This run uses the ASAP7 PDK with modified .lib files. The gates' delay, capacitance and power values were changed, so the results differ from those of the original ASAP7. The other PDK files (.lef, .gds, wire RC) are unchanged.

===== config.mk =====
export PLATFORM = asap7
export DESIGN_NAME = seq_frac_divider
export DESIGN_NICKNAME = d
export VERILOG_FILES = /design/src/rtl/seq_frac_divider.sv
export SDC_FILE = /design/constraint.sdc
export NUM_CORES = 1
export LEC_CHECK = 0
export ABC_CLOCK_PERIOD_IN_PS = 524
export BC_NLDM_LIB_FILES = /design/modified/asap7sc7p5t_AO_RVT_FF_nldm_211120.lib /design/modified/asap7sc7p5t_INVBUF_RVT_FF_nldm_220122.lib /design/modified/asap7sc7p5t_OA_RVT_FF_nldm_211120.lib /design/modified/asap7sc7p5t_SIMPLE_RVT_FF_nldm_211120.lib /design/modified/asap7sc7p5t_SEQ_RVT_FF_nldm_220123.lib
export BUFFER_PORTS_ARGS = -buffer_cell BUFx4_ASAP7_75t_R
export CAP_MARGIN = 10
export CORE_UTILIZATION = 64
export CORNER = BC
export DETAILED_ROUTE_END_ITERATION = 12
export PLACE_DENSITY = 0.87
export SYNTH_ARGS = -nofsm -noshare
export SYNTH_HDL_FRONTEND = slang
export SYNTH_SLANG_ARGS = --single-unit

===== constraint.sdc =====
# times in ps, capacitances in fF
create_clock -name clk -period 524 [get_ports clk]
set_clock_uncertainty 15 [all_clocks]
set_input_delay 52.4 -clock clk [delete_from_list [all_inputs] [get_ports clk]]
set_output_delay 52.4 -clock clk [all_outputs]
set_load 2 [all_outputs]

===== src/rtl/seq_frac_divider.sv =====
// Iterative radix-2 restoring divider: integer quotient plus FRAC_W truncated fraction bits.
// One division in flight; request via in_valid/rfd, result via out_valid/out_ready.
module seq_frac_divider #(
   parameter int DIVIDEND_W = 16,
   parameter int DIVISOR_W  = 16,
   parameter int FRAC_W     = 8
) (
   input  logic                  clk,
   input  logic                  rst,
   input  logic                  in_valid,
   input  logic [DIVIDEND_W-1:0] dividend,
   input  logic [DIVISOR_W-1:0]  divisor,
   output logic                  rfd,
   output logic                  out_valid,
   input  logic                  out_ready,
   output logic [DIVIDEND_W-1:0] quotient,
   output logic [FRAC_W-1:0]     fractional,
   output logic                  div_by_zero,
   output logic [1:0]            state_dbg
);

   localparam int N     = DIVIDEND_W + FRAC_W;
   localparam int CNT_W = $clog2(N);
   localparam int REM_W = DIVISOR_W + 1;
   localparam logic [CNT_W-1:0] LAST = CNT_W'(N - 1);

   localparam logic [1:0] IDLE = 2'd0;
   localparam logic [1:0] CALC = 2'd1;
   localparam logic [1:0] DONE = 2'd2;

   // Handshakes: a transfer happens on a rising clk edge where valid and
   // ready/rfd are both high; valid side holds its data stable until then.

   logic [1:0]           state;
   logic [CNT_W-1:0]     cnt;
   logic [REM_W-1:0]     rem;
   logic [DIVISOR_W-1:0] dsr;
   // Extended dividend bits leave at the top while quotient bits enter at the bottom.
   logic [N-1:0]         work;

   logic [REM_W:0]       trial;
   logic                 q_bit;
   logic [N-1:0]         work_next;

   always_comb begin
      trial     = {rem, work[N-1]};
      q_bit     = (trial >= {2'b00, dsr});
      work_next = {work[N-2:0], q_bit};
   end

   assign state_dbg = state;

   always_ff @(posedge clk) begin
      if (rst) begin
         state       <= IDLE;
         rfd         <= 1'b1;
         out_valid   <= 1'b0;
         div_by_zero <= 1'b0;
         quotient    <= '0;
         fractional  <= '0;
         cnt         <= '0;
         rem         <= '0;
         dsr         <= '0;
         work        <= '0;
      end else begin
         case (state)
            IDLE: begin
               if (in_valid && rfd) begin
                  rfd   <= 1'b0;
                  dsr   <= divisor;
                  work  <= {dividend, {FRAC_W{1'b0}}};
                  rem   <= '0;
                  cnt   <= '0;
                  state <= (divisor == '0) ? DONE : CALC;
               end
            end
            CALC: begin
               rem  <= REM_W'(q_bit ? (trial - {2'b00, dsr}) : trial);
               work <= work_next;
               cnt  <= cnt + 1'b1;
               if (cnt == LAST) begin
                  state      <= DONE;
                  out_valid  <= 1'b1;
                  quotient   <= work_next[N-1:FRAC_W];
                  fractional <= work_next[FRAC_W-1:0];
               end
            end
            DONE: begin
               // Arriving with out_valid low only happens on the zero-divisor path.
               if (!out_valid) begin
                  out_valid   <= 1'b1;
                  quotient    <= '1;
                  fractional  <= '1;
                  div_by_zero <= 1'b1;
               end else if (out_ready) begin
                  out_valid   <= 1'b0;
                  div_by_zero <= 1'b0;
                  rfd         <= 1'b1;
                  state       <= IDLE;
               end
            end
            default: begin
               state     <= IDLE;
               rfd       <= 1'b1;
               out_valid <= 1'b0;
            end
         endcase
      end
   end

endmodule


===== asap7_excerpts/config.mk =====
# From asap7/config.mk (excerpt)
# A value set with ?= is a default, which the design's own settings replace.
export DONT_USE_CELLS          = *x1p*_ASAP7* *xp*_ASAP7*
export DONT_USE_CELLS          += SDF* ICG*
export IO_PLACER_H             ?= M4
export IO_PLACER_V             ?= M5
export PLACE_DENSITY ?= 0.60
export MIN_ROUTING_LAYER       ?= M2
export MIN_CLK_ROUTING_LAYER   ?= M4
export MAX_ROUTING_LAYER       ?= M7

===== asap7_excerpts/tech.lef =====
# From asap7/lef/asap7_tech_1x_201209.lef (excerpt)
LAYER M2
  TYPE ROUTING ;
  DIRECTION HORIZONTAL ;
  WIDTH 0.018 ;
  PITCH 0.045 0.036 ;
END M2
LAYER M3
  TYPE ROUTING ;
  DIRECTION VERTICAL ;
  PITCH 0.036 ;
  WIDTH 0.018 ;
END M3
LAYER M4
  TYPE ROUTING ;
  DIRECTION HORIZONTAL ;
  PITCH 0.048 ;
  WIDTH 0.024 ;
END M4
LAYER M5
  TYPE ROUTING ;
  DIRECTION VERTICAL ;
  PITCH 0.048 ;
  WIDTH 0.024 ;
END M5
LAYER M6
  TYPE ROUTING ;
  DIRECTION HORIZONTAL ;
  PITCH 0.064 ;
  WIDTH 0.032 ;
END M6
LAYER M7
  TYPE ROUTING ;
  DIRECTION VERTICAL ;
  PITCH 0.064 ;
  WIDTH 0.032 ;
  TYPE ROUTING ;
  DIRECTION VERTICAL ;
END M7
# From asap7/lef/asap7sc7p5t_28_R_1x_220121a.lef (excerpt)
SITE asap7sc7p5t
  CLASS CORE ;
  SIZE 0.054 BY 0.270 ;
END asap7sc7p5t

===== asap7_excerpts/setRC.tcl =====
# From asap7/setRC.tcl (excerpt)
# Resistance in kohm and capacitance in fF, per um of wire. Final timing uses extracted values instead.
set_layer_rc -layer M2 -resistance 4.62311E-02 -capacitance 1.84542E-01
set_layer_rc -layer M3 -resistance 3.63251E-02 -capacitance 1.53955E-01
set_layer_rc -layer M4 -resistance 2.03083E-02 -capacitance 1.89434E-01
set_layer_rc -layer M5 -resistance 1.93005E-02 -capacitance 1.71593E-01
set_layer_rc -layer M6 -resistance 1.18619E-02 -capacitance 1.76146E-01
set_layer_rc -layer M7 -resistance 1.25311E-02 -capacitance 1.47030E-01
set_wire_rc -signal -resistance 3.23151E-02 -capacitance 1.73323E-01
set_wire_rc -clock -resistance 5.13971E-02 -capacitance 1.44549E-01

===== asap7_excerpts/modified/cells.lib =====
/* modified .lib (not the original values) */
/* An excerpt, not the whole library; the values are the modified ones that the flow read. It holds,
   for a selection of cell families, the type with the most instances after synthesis of the first
   run. It also covers part of the worst setup path after layout of the first run. Delay tables are
   given for some arcs of that path, cut to the rows and columns near its slews and loads. Of an
   arc's conditions, only those that set its delay on the path are kept. The other tables are
   samples, cut to their first index points. Units and nominal conditions, the same in each file,
   are given once. Other cells, attributes and tables are omitted. */
/* /design/modified/asap7sc7p5t_AO_RVT_FF_nldm_211120.lib (modified) */
library (asap7sc7p5t_AO_RVT_FF_nldm_211120) {
  delay_model : table_lookup;
  capacitive_load_unit (1,ff);
  leakage_power_unit : "1pW";
  time_unit : "1ps";
  voltage_unit : "1V";
  input_threshold_pct_fall : 50;
  input_threshold_pct_rise : 50;
  nom_voltage : 0.77;
  output_threshold_pct_fall : 50;
  output_threshold_pct_rise : 50;
  slew_lower_threshold_pct_fall : 10;
  slew_lower_threshold_pct_rise : 10;
  slew_upper_threshold_pct_fall : 90;
  slew_upper_threshold_pct_rise : 90;
  lu_table_template (delay_template_7x7_x1) {
    variable_1 : input_net_transition;
    variable_2 : total_output_net_capacitance;
  }
  cell (AO21x1_ASAP7_75t_R) {
    area : 0.08748;
    leakage_power () {
      value : 99.2383;
    }
    pin (Y) {
      direction : output;
      function : "(A1 * A2) + (B)";
      max_capacitance : 46.08;
    }
    pin (A1) {
      direction : input;
      capacitance : 0.607608;
    }
    pin (A2) {
      direction : input;
      capacitance : 0.62149;
    }
    pin (B) {
      direction : input;
      capacitance : 0.621774;
    }
  }
  cell (AOI21x1_ASAP7_75t_R) {
    area : 0.11664;
    pin (Y) {
      direction : output;
      function : "(!A1 * !B) + (!A2 * !B)";
      max_capacitance : 23.04;
      timing () {
        related_pin : "B";
        timing_sense : negative_unate;
        timing_type : combinational;
        when : "(A1 * !A2)";
        cell_fall (delay_template_7x7_x1) {
          index_1 ("40, 80, 160");
          index_2 ("11.52, 23.04");
          values ( \
            "26.7377, 41.6435", \
            "34.8413, 51.547", \
            "45.5724, 67.5572" \
          );
        }
      }
    }
    pin (A1) {
      direction : input;
      capacitance : 1.21499;
    }
    pin (A2) {
      direction : input;
      capacitance : 1.06797;
    }
    pin (B) {
      direction : input;
      capacitance : 1.21679;
    }
  }
}
/* /design/modified/asap7sc7p5t_INVBUF_RVT_FF_nldm_220122.lib (modified) */
library (asap7sc7p5t_INVBUF_RVT_FF_nldm_211120) {
  lu_table_template (delay_template_7x7_x1) {
    variable_1 : input_net_transition;
    variable_2 : total_output_net_capacitance;
  }
  cell (BUFx2_ASAP7_75t_R) {
    area : 0.0729;
    leakage_power () {
      value : 133.077;
    }
    pin (Y) {
      direction : output;
      function : "A";
      max_capacitance : 92.16;
      timing () {
        related_pin : "A";
        timing_sense : positive_unate;
        timing_type : combinational;
        cell_rise (delay_template_7x7_x1) {
          index_1 ("5, 10, 20");
          index_2 ("1.44, 2.88");
          values ( \
            "13.3463, 15.7516", \
            "14.95, 17.3492", \
            "17.792, 20.1762" \
          );
        }
      }
    }
    pin (A) {
      direction : input;
      capacitance : 0.600124;
    }
  }
  cell (INVx1_ASAP7_75t_R) {
    area : 0.04374;
    leakage_power () {
      value : 34.8993;
    }
    pin (Y) {
      direction : output;
      function : "!A";
      max_capacitance : 46.08;
      timing () {
        related_pin : "A";
        timing_sense : negative_unate;
        timing_type : combinational;
        cell_rise (delay_template_7x7_x1) {
          index_1 ("5, 10, 20, 40");
          index_2 ("0.72, 1.44");
          values ( \
            "4.63325, 6.39499", \
            "5.95176, 7.89517", \
            "7.81771, 10.3991", \
            "10.4243, 13.8476" \
          );
        }
      }
    }
    pin (A) {
      direction : input;
      capacitance : 0.629019;
    }
  }
}
/* /design/modified/asap7sc7p5t_OA_RVT_FF_nldm_211120.lib (modified) */
library (asap7sc7p5t_OA_RVT_FF_nldm_211120) {
  lu_table_template (delay_template_7x7_x1) {
    variable_1 : input_net_transition;
    variable_2 : total_output_net_capacitance;
  }
  power_lut_template (power_template_7x7_x1) {
    variable_1 : input_transition_time;
    variable_2 : total_output_net_capacitance;
  }
  cell (OA211x2_ASAP7_75t_R) {
    area : 0.11664;
    leakage_power () {
      value : 106.574;
    }
    pin (Y) {
      direction : output;
      function : "(A1 * B * C) + (A2 * B * C)";
      max_capacitance : 92.16;
      timing () {
        related_pin : "A1";
        timing_sense : positive_unate;
        timing_type : combinational;
        cell_rise (delay_template_7x7_x1) {
          index_1 ("5, 10, 20");
          index_2 ("1.44, 2.88, 5.76");
          values ( \
            "19.5526, 22.4659, 27.2777", \
            "20.9865, 23.8032, 28.638", \
            "23.7472, 26.6323, 31.449" \
          );
        }
      }
      internal_power () {
        related_pin : "C";
        when : "(!A1 * A2 * B)";
        rise_power (power_template_7x7_x1) {
          index_1 ("5, 10");
          index_2 ("1.44, 2.88");
          values ( \
            "0.176566, 0.181182", \
            "0.174928, 0.179388" \
          );
        }
      }
    }
    pin (A1) {
      direction : input;
      capacitance : 0.454579;
    }
    pin (A2) {
      direction : input;
      capacitance : 0.479152;
    }
    pin (B) {
      direction : input;
      capacitance : 0.367094;
    }
    pin (C) {
      direction : input;
      capacitance : 0.375699;
    }
  }
}
/* /design/modified/asap7sc7p5t_SIMPLE_RVT_FF_nldm_211120.lib (modified) */
library (asap7sc7p5t_SIMPLE_RVT_FF_nldm_250407) {
  lu_table_template (delay_template_7x7) {
    variable_1 : input_net_transition;
    variable_2 : total_output_net_capacitance;
  }
  power_lut_template (power_template_7x7) {
    variable_1 : input_transition_time;
    variable_2 : total_output_net_capacitance;
  }
  cell (AND2x2_ASAP7_75t_R) {
    area : 0.08748;
    cell_leakage_power : 95.0451;
    leakage_power () {
      value : 95.0451;
    }
    pin (Y) {
      direction : output;
      function : "(A * B)";
      max_capacitance : 92.16;
    }
    pin (A) {
      direction : input;
      capacitance : 0.412835;
    }
    pin (B) {
      direction : input;
      capacitance : 0.421218;
    }
  }
  cell (AND3x1_ASAP7_75t_R) {
    area : 0.08748;
    pin (Y) {
      direction : output;
      function : "(A * B * C)";
      max_capacitance : 46.08;
      timing () {
        related_pin : "C";
        timing_sense : positive_unate;
        timing_type : combinational;
        cell_rise (delay_template_7x7) {
          index_1 ("5, 10");
          index_2 ("11.52, 23.04");
          values ( \
            "42.6915, 69.8702", \
            "43.301, 70.4839" \
          );
        }
      }
    }
    pin (A) {
      direction : input;
      capacitance : 0.476925;
    }
    pin (B) {
      direction : input;
      capacitance : 0.447086;
    }
    pin (C) {
      direction : input;
      capacitance : 0.471154;
    }
  }
  cell (MAJx2_ASAP7_75t_R) {
    area : 0.13122;
    cell_leakage_power : 103.259;
    leakage_power () {
      value : 103.259;
    }
    pin (Y) {
      direction : output;
      function : "(A * B) + (A * C) + (B * C)";
      max_capacitance : 92.16;
      timing () {
        related_pin : "A";
        timing_sense : positive_unate;
        timing_type : combinational;
        cell_rise (delay_template_7x7) {
          index_1 ("5, 10, 20");
          index_2 ("1.44, 2.88, 5.76");
          values ( \
            "14.9038, 17.2096, 21.1541", \
            "16.1991, 18.5013, 22.4363", \
            "18.7614, 21.0568, 24.9826" \
          );
        }
      }
    }
    pin (A) {
      direction : input;
      capacitance : 0.541273;
    }
    pin (B) {
      direction : input;
      capacitance : 1.02557;
    }
    pin (C) {
      direction : input;
      capacitance : 0.883189;
    }
  }
  cell (NAND2x1_ASAP7_75t_R) {
    area : 0.08748;
    cell_leakage_power : 98.5808;
    leakage_power () {
      value : 98.5808;
    }
    pin (Y) {
      direction : output;
      function : "(!A) + (!B)";
      max_capacitance : 46.08;
      internal_power () {
        related_pin : "B";
        rise_power (power_template_7x7) {
          index_1 ("5, 10, 20");
          index_2 ("0.72, 1.44, 2.88");
          values ( \
            "0.147625, 0.161402, 0.174008", \
            "0.134643, 0.146596, 0.160499", \
            "0.130053, 0.137204, 0.146797" \
          );
        }
      }
    }
    pin (A) {
      direction : input;
      capacitance : 0.830815;
    }
    pin (B) {
      direction : input;
      capacitance : 0.832023;
    }
  }
  cell (NAND2x2_ASAP7_75t_R) {
    area : 0.1458;
    pin (Y) {
      direction : output;
      function : "(!A) + (!B)";
      max_capacitance : 92.16;
      timing () {
        related_pin : "A";
        timing_sense : negative_unate;
        timing_type : combinational;
        cell_fall (delay_template_7x7) {
          index_1 ("20, 40, 80");
          index_2 ("11.52, 23.04, 46.08");
          values ( \
            "16.9362, 27.3737, 48.1359", \
            "19.9423, 30.9009, 51.723", \
            "24.206, 36.8141, 58.8096" \
          );
        }
      }
    }
    pin (A) {
      direction : input;
      capacitance : 1.6163;
    }
    pin (B) {
      direction : input;
      capacitance : 1.71076;
    }
  }
  cell (NOR2x1_ASAP7_75t_R) {
    area : 0.08748;
    cell_leakage_power : 49.5427;
    leakage_power () {
      value : 49.5427;
    }
    pin (Y) {
      direction : output;
      function : "(!A * !B)";
      max_capacitance : 46.08;
      timing () {
        related_pin : "A";
        timing_sense : negative_unate;
        timing_type : combinational;
        cell_rise (delay_template_7x7) {
          index_1 ("5, 10, 20");
          index_2 ("0.72, 1.44");
          values ( \
            "7.07036, 9.03887", \
            "8.34035, 10.3717", \
            "9.97651, 12.3984" \
          );
        }
      }
    }
    pin (A) {
      direction : input;
      capacitance : 1.08944;
    }
    pin (B) {
      direction : input;
      capacitance : 1.10419;
    }
  }
  cell (OR3x1_ASAP7_75t_R) {
    area : 0.08748;
    cell_leakage_power : 88.0961;
    leakage_power () {
      value : 88.0961;
    }
    pin (Y) {
      direction : output;
      function : "(A) + (B) + (C)";
      max_capacitance : 46.08;
      timing () {
        related_pin : "B";
        timing_sense : positive_unate;
        timing_type : combinational;
        cell_fall (delay_template_7x7) {
          index_1 ("80, 160");
          index_2 ("1.44, 2.88, 5.76");
          values ( \
            "36.269, 41.0342, 49.1198", \
            "45.9182, 50.8719, 59.1611" \
          );
        }
      }
    }
    pin (A) {
      direction : input;
      capacitance : 0.627547;
    }
    pin (B) {
      direction : input;
      capacitance : 0.58866;
    }
    pin (C) {
      direction : input;
      capacitance : 0.620417;
    }
  }
  cell (XNOR2x2_ASAP7_75t_R) {
    area : 0.16038;
    cell_leakage_power : 234.635;
    leakage_power () {
      value : 234.635;
    }
    pin (Y) {
      direction : output;
      function : "(A * B) + (!A * !B)";
      max_capacitance : 92.16;
      timing () {
        related_pin : "A";
        timing_sense : non_unate;
        timing_type : combinational;
        cell_rise (delay_template_7x7) {
          index_1 ("5, 10");
          index_2 ("1.44, 2.88, 5.76");
          values ( \
            "24.4677, 27.1432, 31.9467", \
            "25.831, 28.5129, 33.3116" \
          );
        }
      }
    }
    pin (A) {
      direction : input;
      capacitance : 0.909082;
    }
    pin (B) {
      direction : input;
      capacitance : 0.852046;
    }
  }
}
/* /design/modified/asap7sc7p5t_SEQ_RVT_FF_nldm_220123.lib (modified) */
library (asap7sc7p5t_SEQ_RVT_FF_nldm_220123) {
  lu_table_template (delay_template_7x7) {
    variable_1 : input_net_transition;
    variable_2 : total_output_net_capacitance;
  }
  power_lut_template (passive_power_template_7x1) {
    variable_1 : input_transition_time;
  }
  cell (DFFHQNx1_ASAP7_75t_R) {
    area : 0.2916;
    leakage_power () {
      value : 245.638;
    }
    pin (QN) {
      direction : output;
      function : "IQN";
      max_capacitance : 46.08;
      timing () {
        related_pin : "CLK";
        timing_sense : non_unate;
        timing_type : rising_edge;
        cell_rise (delay_template_7x7) {
          index_1 ("20, 40");
          index_2 ("2.88, 5.76, 11.52");
          values ( \
            "47.1374, 56.3467, 72.4633", \
            "50.8845, 60.0927, 76.209" \
          );
        }
      }
    }
    pin (CLK) {
      direction : input;
      capacitance : 0.475029;
      internal_power () {
        when : "(!D * !QN)";
        fall_power (passive_power_template_7x1) {
          index_1 ("5, 10");
          values ( \
            "0.445262, 0.441668" \
          );
        }
      }
    }
    pin (D) {
      direction : input;
      capacitance : 0.565429;
    }
    ff (IQN,IQNN) {
      clocked_on : "CLK";
      next_state : "!D";
    }
  }
}

# results with the modified .lib
-- After elaboration in Yosys (flattened, before gate mapping)
Index checks and enable logic that the tools add are counted.
- register bits: 91
- output and inout port bits: 29
- bits of input ports: 36
- word-level logic and storage cells: 65
- eq/ne operators: 9
- reduce and logical (&&, ||, !) cells: 12
- $add $sub $neg: 2
- order comparisons: 1
- bitwise gates (word level): 2
- mux-type cells: 29
- operators by type and width (cell ; count):
    24-bit case mux with 2 select lines ; 1
    17-bit two-way mux ; 2
    17-bit case mux with 2 select lines ; 1
    16-bit two-way mux ; 2
    16-bit case mux with 2 select lines ; 1
    24-bit two-way mux ; 1
    18-bit by 16-bit greater-or-equal comparator with 1-bit output ; 1
    17-bit by 16-bit subtractor with 17-bit output ; 1
    16-bit zero test ; 1
    8-bit two-way mux ; 2
    8-bit case mux with 2 select lines ; 1
    2-bit two-way mux ; 5
    2-bit != test, second input constant ; 5
    5-bit case mux with 2 select lines ; 1
    1-bit two-way mux ; 8
    2-bit AND reduction ; 4
    4-bit AND reduction ; 2
    1-bit case mux with 3 select lines ; 2
    2-bit case mux with 3 select lines ; 1
    5-bit by 1-bit adder with 5-bit output, second input constant ; 1
    5-bit == test, second input constant ; 1
    5-bit two-way mux ; 1
    2-bit nonzero test ; 2
    3-bit AND reduction ; 1
    other kinds (6) ; 7

-- Longest topological paths before layout
Gate-level depths: netlist of the first run.
- depth in word-level cells: 4
- gate-level depth with buffers: 11

-- Worst setup path before layout of the first run
OpenSTA, ideal clock, no wires.
- path kind: flip-flop to flip-flop
- start: reg rem[3]
- end: reg rem[0]
- path slack: 274.0 ps
- path buffers: 1
- arrival: 219.8 ps
- period minus slack after synthesis: 250.0 ps
- cell stages (with the launch flop): 10
- cell sequence: DFFHQNx1 > XNOR2x2 > AND4x1 > OA211x2 > OR2x6 > AO211x2 > BUFx6f > AND3x1 > XNOR2x1 > AO32x2
- longest elaborated chain between the ends: 3
- RTL lines (item ; RTL line ; text):
    start: declaration ; 36 ; logic [REM_W-1:0] rem;
    start signal: assignment ; 78 ; rem <= REM_W'(q_bit ? (trial - {2'b00, dsr}) : trial);
    18-bit by 16-bit greater-or-equal comparator with 1-bit output ; 47 ; q_bit = (trial >= {2'b00, dsr});
    17-bit two-way mux ; 78 ;
    17-bit case mux with 2 select lines ; 66 ; case (state)
Every way passes these cells.
A chain may end at the register's enable or synchronous reset.

-- Final worst setup path of the first run
- start: reg state[1] (netlist: state_dbg[1])
- end: reg quotient[6]
- longest elaborated chain between the ends: 3
- RTL lines (item ; RTL line ; text):
    start: declaration ; 34 ; logic [1:0] state;
    start signal: assignment ; 74 ; state <= (divisor == '0) ? DONE : CALC;
    2-bit == test / 2-bit by 1-bit == test with 1-bit output (equally long branches) ; 66 ;
    2-bit != test (no line) / 2-bit nonzero test (equally long branches) ; n/a ;
    3-bit AND reduction (no line) ; n/a ;
    end signal: assignment ; 84 ; quotient <= work_next[N-1:FRAC_W];
    end: declaration ; 16 ; output logic [DIVIDEND_W-1:0] quotient,
Parallel ways exist; a longest one is shown, timed or not.

-- Use of the excerpt's cells after synthesis of the first run
- instances and area (cell ; count ; area of all instances (um^2)):
    DFFHQNx1 ; 91 ; 26.536
    INVx1 ; 89 ; 3.893
    NAND2x1 ; 49 ; 4.287
    BUFx2 ; 48 ; 3.499
    OA211x2 ; 44 ; 5.132
    AO21x1 ; 32 ; 2.799
    AND2x2 ; 28 ; 2.449
    XNOR2x2 ; 20 ; 3.208
    AND3x1 ; 20 ; 1.750
    OR3x1 ; 11 ; 0.962
    NOR2x1 ; 8 ; 0.700
    AOI21x1 ; 5 ; 0.583
    MAJx2 ; 4 ; 0.525
    NAND2x2 ; 1 ; 0.146
    types not in the excerpt (22) ; 136 ; 19.012
    total ; 586 ; 75.481

-- Cell delays on the worst setup path of the routed design of the first run
With extracted wires. A load is pins plus wire; the timer also models wire resistance, so a delay can differ from the table's value at that load.
- path kind: flip-flop to flip-flop
- clock arrival at the launching flip-flop: 51.5 ps
- arc by arc (cell ; pins ; edge in and out ; wire delay to the input (ps) ; input slew (ps) ; fanout ; output load (fF) ; cell delay (ps) ; output arrival (ps)):
    DFFHQNx1 ; CLK->QN ; rise->rise ; 0.0 ; 22.6 ; 14 ; 9.96 ; 68.0 ; 119.6
    NAND2x2 ; A->Y ; rise->fall ; 1.2 ; 69.6 ; 43 ; 36.75 ; 39.8 ; 160.6
    OR3x1 ; B->Y ; fall->fall ; 8.8 ; 95.5 ; 4 ; 3.18 ; 43.7 ; 213.1
    INVx1 ; A->Y ; fall->rise ; 0.2 ; 23.8 ; 1 ; 0.54 ; 7.6 ; 220.9
    AND3x1 ; C->Y ; rise->rise ; 0.0 ; 8.7 ; 26 ; 17.22 ; 54.9 ; 275.9
    AOI21x1 ; B->Y ; rise->fall ; 3.8 ; 100.6 ; 24 ; 17.12 ; 44.7 ; 324.4
    AO221x1 ; B1->Y ; fall->fall ; 5.0 ; 69.0 ; 1 ; 0.75 ; 24.1 ; 353.5
    INVx1 ; A->Y ; fall->rise ; 0.1 ; 7.7 ; 1 ; 0.70 ; 5.3 ; 358.8
- arrival: 358.9 ps
- required time: 553.0 ps
- path slack: 194.1 ps

# results with the modified .lib
==> results.toml, run 1 <==
[min_path]
hold_class = "in2reg"

[detailed_routing]
wire_per_inst_um = 2.06
routed_via_density = 7.74
vias = 5370
drt-total-wl_um = 1430
first_pass_iters = 4
drc = 0
antenna_left = 0
initialDrtViolationCount = 140

[floorplan]
core-area_um2 = 114
die_height_um = 12.9
ioPinCount = 65
dieArea_um2 = 165
die_x_um = 12.9
rows = 39
initial_core_util_pct = 66.4

[yosys]
yosys-top-cells-area = "DFFHQNx1, OA211x2, NAND2x1"
ys_seq_elements = 91
ys_types = 36
postSynthCellCount = 586
synth-compound-area-share_pct = 31.0
synthAdderAreaFrac_pct = 0.966
ys_warn_count = 1
synth-simple-area-share_pct = 15.7
synth_xor_area_share_pct = 7.03
netlist_area_um2 = 75.5
avgSynthCellArea_um2 = 0.129
ys_seq_area_share_pct = 35.2
syn_nets = 623
synth.top_cell.area_share_pct = 35.2
synth_top_area_cell = "DFFHQNx1"
synth_comb_area_leader = "compound AO/OA/AOI/OAI gates"

[job]
maxCapViolations = 0

[cells_and_area]
post-route-util_pct = 72.7
final_common_cell = "DFFHQNx1"
syn2layout_area_growth_pct = 9.56
antenna_cells = 0
drive_gt1_share_pct = 32.8
final_cell_mix = "DFFHQNx1, INVx1, BUFx4, NAND2x1, OA211x2"
design.final.nets = 648

[power_and_ir_drop]
peakVddDrop_uv = 3240
fin_total_pwr_uw = 568
clkPwrFrac_pct = 25.5
p_sw_share_pct = 42.2
p_switching_uw = 239
p_comb_share_pct = 38.8
leakagePower_nw = 69.8
seqPwrFrac_pct = 35.7
p_int_uw = 328
p_per_area_nw_per_um2 = 6860

[critical_path]
arrival_ps = 359
rrSetupSlack_ps = 194
cp_max_fo = 43
crit_buf_inv = 2
slowest_stage = "DFFHQNx1"
worst_ep_required_time_ps = 553
path_cells = "NAND2x2 -> OR3x1 -> INVx1 -> AND3x1 -> AOI21x1 -> AO221x1 -> INVx1"
cp_top_family = "simple AND/OR/NAND/NOR gates"
max_stage_delay_ps = 68
worst-setup-path-type = "reg2reg"
crit_path_start_kind = "flop"
end_kind = "flop"
crit_top_cell = "INVx1"

[clocking]
cts_buffers = 9
h-tree-depth = 3
post-cts-setup-buffers = 0
clock_latency_ps = 52
cts_sinks = 91
cts_max_path_buffers = 2
cts-root-buf = "BUFx4"
cts_tree = "built"
cts_hold_buf = 0
cts.clk_slew.worst_paths_ps = 23
cts_resized = 0

[global_route]
m3_usage_pct = 21.9
track_usage_pct = 10.6
use_m4_pct = 2.39
grt_overflow = 0
grtUsagem2_pct = 23.6
grt_max_degree = 52
grt_pass1_vias = 5100
grt_busiest_layer = "M2"
grt_pass1_wl_um = 2300

[placed_design]
io_buffers = 64
gp_congestion = 0.551
dp_hpwl_um = 1050

[timing]
finalHoldViolations = 0
rsz0062_at_grt = "no"
slew-limit-headroom_pct = 50.7
setup_viol = 0
fin_setup_tns_ps = 0
final_max_slew_viol_count = 0
period_share_pct = 63.0
tightestPinTransition_ps = 158
min_period_ps = 330
max_freq_ghz = 3.03

[outcome]
status = "complete, no violations"
[state kept, by name (all words and copies together) (netlist names)]
name,flops
rem,17
cnt,5
div_by_zero,1
dsr,16
out_valid,1
work,24
fractional,8
state_dbg,2
rfd,1
quotient,16
[synthesized netlist by cell type (all sizes together)]
library cell and instances:
AND2 28, AND3 20, AND4 3, AO21 32
AO211 1, AO22 5, AO221 29, AO32 22
AOI21 5, AOI211 17, AOI221 2, BUF 50
DFFHQN 91, FA 1, INV 90, MAJ 4
NAND2 50, NAND3 2, NOR2 8, OA21 12
OA211 44, OA22 1, OAI21 10, OAI22 8
OR2 2, OR3 11, OR4 4, OR5 2
XNOR2 32
[worst min-delay path, stage by stage]
cell and delay [ps]:
BUFx4 15, AO21x1 10, AOI21x1 5
[power by group through the flow]
stage / Clock (mW) / Sequential [mW] / Combinational [mW]
final: 0.145 / 0.203 / 0.220
after global routing: 0.153 / 0.205 / 0.230
after CTS: 0.145 / 0.203 / 0.219
after detailed placement: 0 / 0.209 / 0.218
after global placement: 0 / 0.208 / 0.215
after floorplan: 0 / 0.205 / 0.196
[area by class of cell]
class / count / area, µm²
clock inverter: 6 / 1.05
tap: 78 / 2.27
sequential: 91 / 26.5
fill: 569 / 31.0
multi-input combinational: 355 / 41.3
timing repair buffer: 64 / 6.53
clock buffer: 10 / 1.09
inverter: 90 / 3.95
[stage by stage]
stage / worst slack [ps] / hold WS, ps / cells / instance area, µm²
floorplan: 274 / 21.8 / 586 / 75.5
detailed placement: 197 / 23.1 / 678 / 80.6
global route: 183 / 0.549 / 694 / 82.7
global placement: 205 / 22.8 / 678 / 80.6
CTS: 200 / 1.61 / 694 / 82.7
finish: 194 / 2.48 / 694 / 82.7
[kinds of logic (layout without fill, tap and decap cells)]
group,Yosys count,in the layout
AO/OA/AOI/OAI,188,188
AND/OR/NAND/NOR,130,130
XOR/XNOR,32,32
buffers and inverters,140,170
flip-flops,91,91
adder cells (fa/ha/maj),5,5
[path summary, 6_finish.rpt]
kind / endpoint / cells after the start / start
max: quotient[6]$_SDFFE_PP0P_ / 7 / state_dbg[1]$_SDFFE_PP0P_
max reg2reg: quotient[6]$_SDFFE_PP0P_ / 7 / state_dbg[1]$_SDFFE_PP0P_
min: div_by_zero$_SDFFE_PP0P_ / 3 / out_ready
min reg2reg: work[10]$_SDFFE_PP0P_ / 1 / work[10]$_SDFFE_PP0P_
[routing by layer]
metal	vias up	wire length (µm)	share of wire, %
M4	69	131	9.2
M6	0	0	0
M5	0	55	3.8
M3	309	725	51
M2	2914	519	36
M7	-	0	0
M1	2078	-	-
(Power assumes the default switching activity.)
==> run 2: changes to the inputs <==
Settings changed: ABC_AREA set to 1, ABC_CLOCK_PERIOD_IN_PS 524 to 280, CORE_UTILIZATION 64 to 54, PLACE_DENSITY 0.87 to 0.78.
Clock period 524 ps to 280 ps, I/O delays scaled along.
# results with the modified .lib
==> run 2 against run 1 <==
Against the previous run: first-iteration DRC count fell by 43%; count of clock-buffer cells in the layout unchanged; final cell count rose by 32%; critical path depth up 4; non-clock buffer count grew 62; worst hold slack lost 0.22 ps; setup slack lost 160 ps; critical path type unchanged; routed wire length is 7.8% higher; highest routed layer unchanged; critical endpoint is now rem[10]$_SDFFE_PP0P_; flip-flop and latch count stayed put.
==> results.toml, run 2 <==
[outcome]
status = "complete, no violations"

[critical_path]
cp_max_fo = 8
timing.rr.end = "rem[10]$_SDFFE_PP0P_"
path_cells = "INVx1 -> FAx1 -> INVx1 -> NAND3x1 -> AOI21x1 -> AOI21x1 -> INVx2 -> AOI21x1 -> BUFx3 -> OAI21x1 -> AOI21x1"
reg2reg_from = "rem[0]$_SDFFE_PP0P_"
max_stage_delay_ps = 49
crit_top_cell = "AOI21x1"
end_kind = "flop"
slowest_stage = "DFFHQNx1"
setup.worst_path.start = "rem[0]$_SDFFE_PP0P_"
crit_path_start_kind = "flop"
rrSetupSlack_ps = 37
r2r_cells = 11
arrival_ps = 268
worst_ep_required_time_ps = 305
worst-setup-path-type = "reg2reg"

[global_route]
grt_pass1_wl_um = 2570
track_usage_pct = 9.12
grt_overflow = 0
grt_pass1_vias = 5658
grt_max_degree = 54

[cells_and_area]
design.final.nets = 856
reg.largest.list = "work x24, rem x17"
antenna_cells = 0
finalNonFillerCells = 916
largest_reg_flops = 24
regMostFlops = "work"
final_cell_mix = "NAND2x1, INVx1, DFFHQNx1, AOI21x1, BUFx4"
drive_gt1_share_pct = 37.1
final_common_cell = "NAND2x1"
syn2layout_area_growth_pct = 13.3
finish.instance_area_um2 = 97.7

[timing]
tightestPinTransition_ps = 140
fin_setup_tns_ps = 0
setup_viol = 0
final_max_slew_viol_count = 0
min_period_ps = 243
period_share_pct = 86.8
finalHoldViolations = 0
slew-limit-headroom_pct = 56.3
rsz0062_at_grt = "no"
max_freq_ghz = 4.11

[floorplan]
initial_core_util_pct = 55.2
die_x_um = 14.6
die_height_um = 14.6
rows = 46
core-area_um2 = 156
ioPinCount = 65
dieArea_um2 = 214

[clocking]
cts_resized = 0
clock_latency_ps = 52
cts_sinks = 91
cts_hold_buf = 50
post-cts-setup-buffers = 0
cts_tree = "built"
cts.clk_slew.worst_paths_ps = 21
cts-root-buf = "BUFx4"
cts_buffers = 9
cts_max_path_buffers = 2
h-tree-depth = 3

[detailed_routing]
drt-total-wl_um = 1540
wl_m4_um = 104
vias = 6009
wl_m3_um = 792
wire_per_inst_um = 1.68
initialDrtViolationCount = 80
first_pass_iters = 3
drc = 0
m2_length_um = 610
antenna_left = 0
top_layer_used = "M5"
routed_via_density = 6.56

[min_path]
hp-start = "dividend[0]"
min_to = "work[8]$_SDFFE_PP0P_"
hold_class = "in2reg"
min_path_cells = 5

[yosys]
ys_seq_elements = 91
ys_seq_area_share_pct = 30.7
yosys-top-cells-area = "DFFHQNx1, NAND2x1, AOI21x1"
synth_most_common_cell = "NAND2x1"
ys_types = 33
netlist_area_um2 = 86.3
syn_nets = 773
synth.top_cell.area_share_pct = 30.7
ys_top_cells_by_count = "NAND2x1, INVx1, DFFHQNx1"
avgSynthCellArea_um2 = 0.117
synth_ff_type = "DFFHQNx1"
ys_warn_count = 1
async_flop_share_pct = 0
postSynthCellCount = 736
synth_top_area_cell = "DFFHQNx1"

[job]
maxCapViolations = 0

[placed_design]
placed_cells = 848
dp_hpwl_um = 1120
post_dp_cell_area_um2 = 92.3
io_buffers = 64
gp_congestion = 0.551
[run 2: cell types whose count changed in the layout (fill, tap and decap cells not counted), sizes merged, moves of 20 or more]
cell	before	now
BUF	74	136
INV	94	126
NAND2	50	167
OA21	12	67
AOI21	5	80
NOR2	8	28
OA211	44	22
XNOR2	32	5
AO221	29	0
[run 2: logic make-up (layout without fill, tap and decap cells)]
logic type / count (synthesis) / after routing / share of synthesized area, %
compound gates: 230 / 230 / 29.5
xor+xnor: 14 / 14 / 2.62
fa+ha+maj: 2 / 2 / 0.389
buf+inv: 174 / 262 / 11.2
flops: 91 / 91 / 30.7
simple gates: 225 / 225 / 25.5
[run 2: through the flow]
step	setup WS [ps]	hold slack [ps]	utilization, %
after floorplan	62.3	17.3	-
after global placement	38.4	25.1	59.1
after detailed placement	34.4	25.6	59.1
after CTS	37.5	0.299	62.5
after global routing	29.3	0.0110	62.5
final	37.0	2.26	62.5
[run 2: per-layer routing]
layer / track usage, % / vias to the layer above
M6: 0 / 0
M7: 0 / -
M3: 19.3 / 244
M2: 20.2 / 3238
M4: 2.42 / 33
M5: 2.21 / 0
M1: - / 2494
[run 2: final cells by class]
| cell class | instances | area, µm² |
|---|---|---|
| inverters | 120 | 5.54 |
| flip-flops and latches | 91 | 26.5 |
| well taps | 92 | 2.68 |
| repair buffers | 126 | 11.3 |
| fillers | 830 | 58.5 |
| clock inverters | 6 | 0.612 |
| clock buffers | 10 | 0.991 |
| multi-input cells | 471 | 50.1 |
[run 2: worst max path at each step]
stage,endpoint,cells past startpoint
2_1_floorplan,rem[8]$_SDFFE_PP0P_,12
3_3_place_gp,rem[14]$_SDFFE_PP0P_,12
3_5_place_dp,rem[14]$_SDFFE_PP0P_,12
4_1_cts,rem[11]$_SDFFE_PP0P_,11
5_1_grt,rem[13]$_SDFFE_PP0P_,12
6_report,rem[10]$_SDFFE_PP0P_,11
[run 2: worst max-delay path, delay by kind of cell (launching register included)]
kind | cells | cell delay (ps)
buffers and inverters | 4 | 72
and+or+nand+nor | 1 | 16
adders and majority gates | 1 | 16
DFF | 1 | 49
AOI/OAI and AO/OA | 5 | 61
Power of run 2 is left out: the tool's default activity adds up to more than one toggle a clock period on the data nets, which glitch-free logic cannot reach.
==> run 3: changes to the inputs <==
Settings changed: RECOVER_POWER set to 100.
# results with the modified .lib
==> run 3 against run 2 <==
Against the previous run: final cell count unchanged; setup slack got worse by 13 ps; worst hold slack hardly changed; maximum frequency fell by 5.1%; routed wire length is 0.19% higher; sequential share of layout area increased by 0.053 points; non-clock buffer count is the same; critical path depth unchanged; flip-flop and latch count did not move; core utilization fell by 0.12 points; design area shrank 0.19%; first-iteration DRC count up 1.3%; largest cell class unchanged; highest routed layer unchanged.
==> results.toml, run 3 (synthesized netlist as in run 2, its figures left out) <==
[floorplan]
die_x_um = 14.6
initial_core_util_pct = 55.2
rows = 46
core-area_um2 = 156
die_height_um = 14.6
ioPinCount = 65
dieArea_um2 = 214

[global_route]
grt_overflow = 0
grt_pass1_vias = 5658
grt_pass1_wl_um = 2570
grt_max_degree = 54
track_usage_pct = 9.12

[min_path]
min_path_cells = 5
hold_class = "in2reg"
hp-start = "dividend[0]"
min_to = "work[8]$_SDFFE_PP0P_"

[placed_design]
gp_congestion = 0.551
dp_hpwl_um = 1120
io_buffers = 64

[detailed_routing]
antenna_left = 0
initialDrtViolationCount = 81
drc = 0
routed_via_density = 6.56
vias = 6009
wire_per_inst_um = 1.69
drt-total-wl_um = 1550
first_pass_iters = 2

[critical_path]
path_cells = "INVx1 -> FAx1 -> INVx1 -> NAND3x1 -> AOI21x1 -> AOI21x1 -> INVx2 -> AOI21x1 -> BUFx2 -> OAI21x1 -> AOI21x1"
cp_max_fo = 11
crit_path_start_kind = "flop"
timing.rr.end = "rem[6]$_SDFFE_PP0P_"
end_kind = "flop"
worst-setup-path-type = "reg2reg"
setup.worst_path.start = "rem[0]$_SDFFE_PP0P_"
arrival_ps = 281
r2r_cells = 11
reg2reg_from = "rem[0]$_SDFFE_PP0P_"
max_stage_delay_ps = 49
rrSetupSlack_ps = 24
slowest_stage = "DFFHQNx1"
worst_ep_required_time_ps = 305
crit_top_cell = "AOI21x1"

[cells_and_area]
regMostFlops = "work"
design.final.nets = 856
drive_gt1_share_pct = 36.9
reg.largest.list = "work x24, rem x17"
largest_reg_flops = 24
nFillCells = 837
antenna_cells = 0
final_common_cell = "NAND2x1"
final_cell_mix = "NAND2x1, INVx1, DFFHQNx1, AOI21x1, BUFx4"
syn2layout_area_growth_pct = 13.0

[clocking]
cts_buffers = 9
cts_max_path_buffers = 2
cts_tree = "built"
clock_latency_ps = 52
cts.clk_slew.worst_paths_ps = 22
cts-root-buf = "BUFx4"
h-tree-depth = 3
cts_sinks = 91
cts_resized = 0

[timing]
max_freq_ghz = 3.90
period_share_pct = 91.5
rsz0062_at_grt = "no"
final_max_slew_viol_count = 0
min_period_ps = 256
tightestPinTransition_ps = 207
fin_setup_tns_ps = 0
setup_viol = 0
finalHoldViolations = 0
slew-limit-headroom_pct = 35.4

[job]
maxCapViolations = 0

[outcome]
status = "complete, no violations"
==> run 3: cell count changes in the layout (fill, tap and decap cells not counted) <==
cell / delta
INVx1: +2
BUFx6f: -1
INVx2: -2
BUFx3: -6
BUFx2: +7
==> run 3: cell type report <==
| cell class | instances | area [µm²] | share of cell area [%] |
|---|---|---|---|
| clock buffer | 10 | 0.991 | 1.02 |
| clock inverter | 6 | 0.612 | 0.628 |
| inverter | 120 | 5.51 | 5.65 |
| multi-input combinational | 471 | 50.1 | 51.3 |
| sequential | 91 | 26.5 | 27.2 |
| tap | 92 | 2.68 | 2.75 |
| timing repair buffer | 126 | 11.2 | 11.4 |
==> run 3: what timing repair did <==
item,4_1_cts,5_1_grt
hold buffers,50,2
endpoints found under the hold margin,33,2
setup buffers,0,0
setup endpoints to repair,0,0
==> run 3: worst max-delay path by stage <==
stage / to / slack [ps]
6_report: rem[6]$_SDFFE_PP0P_ / 24
3_5_place_dp: rem[14]$_SDFFE_PP0P_ / 34
3_3_place_gp: rem[14]$_SDFFE_PP0P_ / 38
5_1_grt: rem[4]$_SDFFE_PP0P_ / 16
4_1_cts: rem[11]$_SDFFE_PP0P_ / 37
2_1_floorplan: rem[8]$_SDFFE_PP0P_ / 62
==> run 3: critical path: cells and delay by family (launching register included) <==
| kind | cells | cell delay, ps |
|---|---|---|
| AOI/OAI and AO/OA | 5 | 62 |
| DFF | 1 | 49 |
| buffers and inverters | 4 | 81 |
| adders and majority gates | 1 | 16 |
| and+or+nand+nor | 1 | 17 |
==> run 3: metal layers <==
layer | global-route usage [%] | vias to the layer above | wire, µm
M7 | 0 | - | 0
M6 | 0 | 0 | 0
M2 | 20.2 | 3251 | 608
M4 | 2.42 | 35 | 101
M3 | 19.3 | 229 | 800
M5 | 2.21 | 0 | 34
M1 | - | 2494 | -
==> run 3: per-stage QoR <==
| step | utilization [%] | worst slack, ps | std cells | instance area (µm²) | hold slack, ps |
|---|---|---|---|---|---|
| floorplan | - | 62.3 | 736 | 86.3 | 17.3 |
| global placement | 59.1 | 38.4 | 848 | 92.3 | 25.1 |
| detailed placement | 59.1 | 34.4 | 848 | 92.3 | 25.6 |
| CTS | 62.5 | 37.5 | 914 | 97.6 | 0.299 |
| global route | 62.4 | 16.0 | 916 | 97.6 | 0.0110 |
| finish | 62.4 | 23.8 | 916 | 97.6 | 2.25 |
Power of run 3 is left out for the same reason.
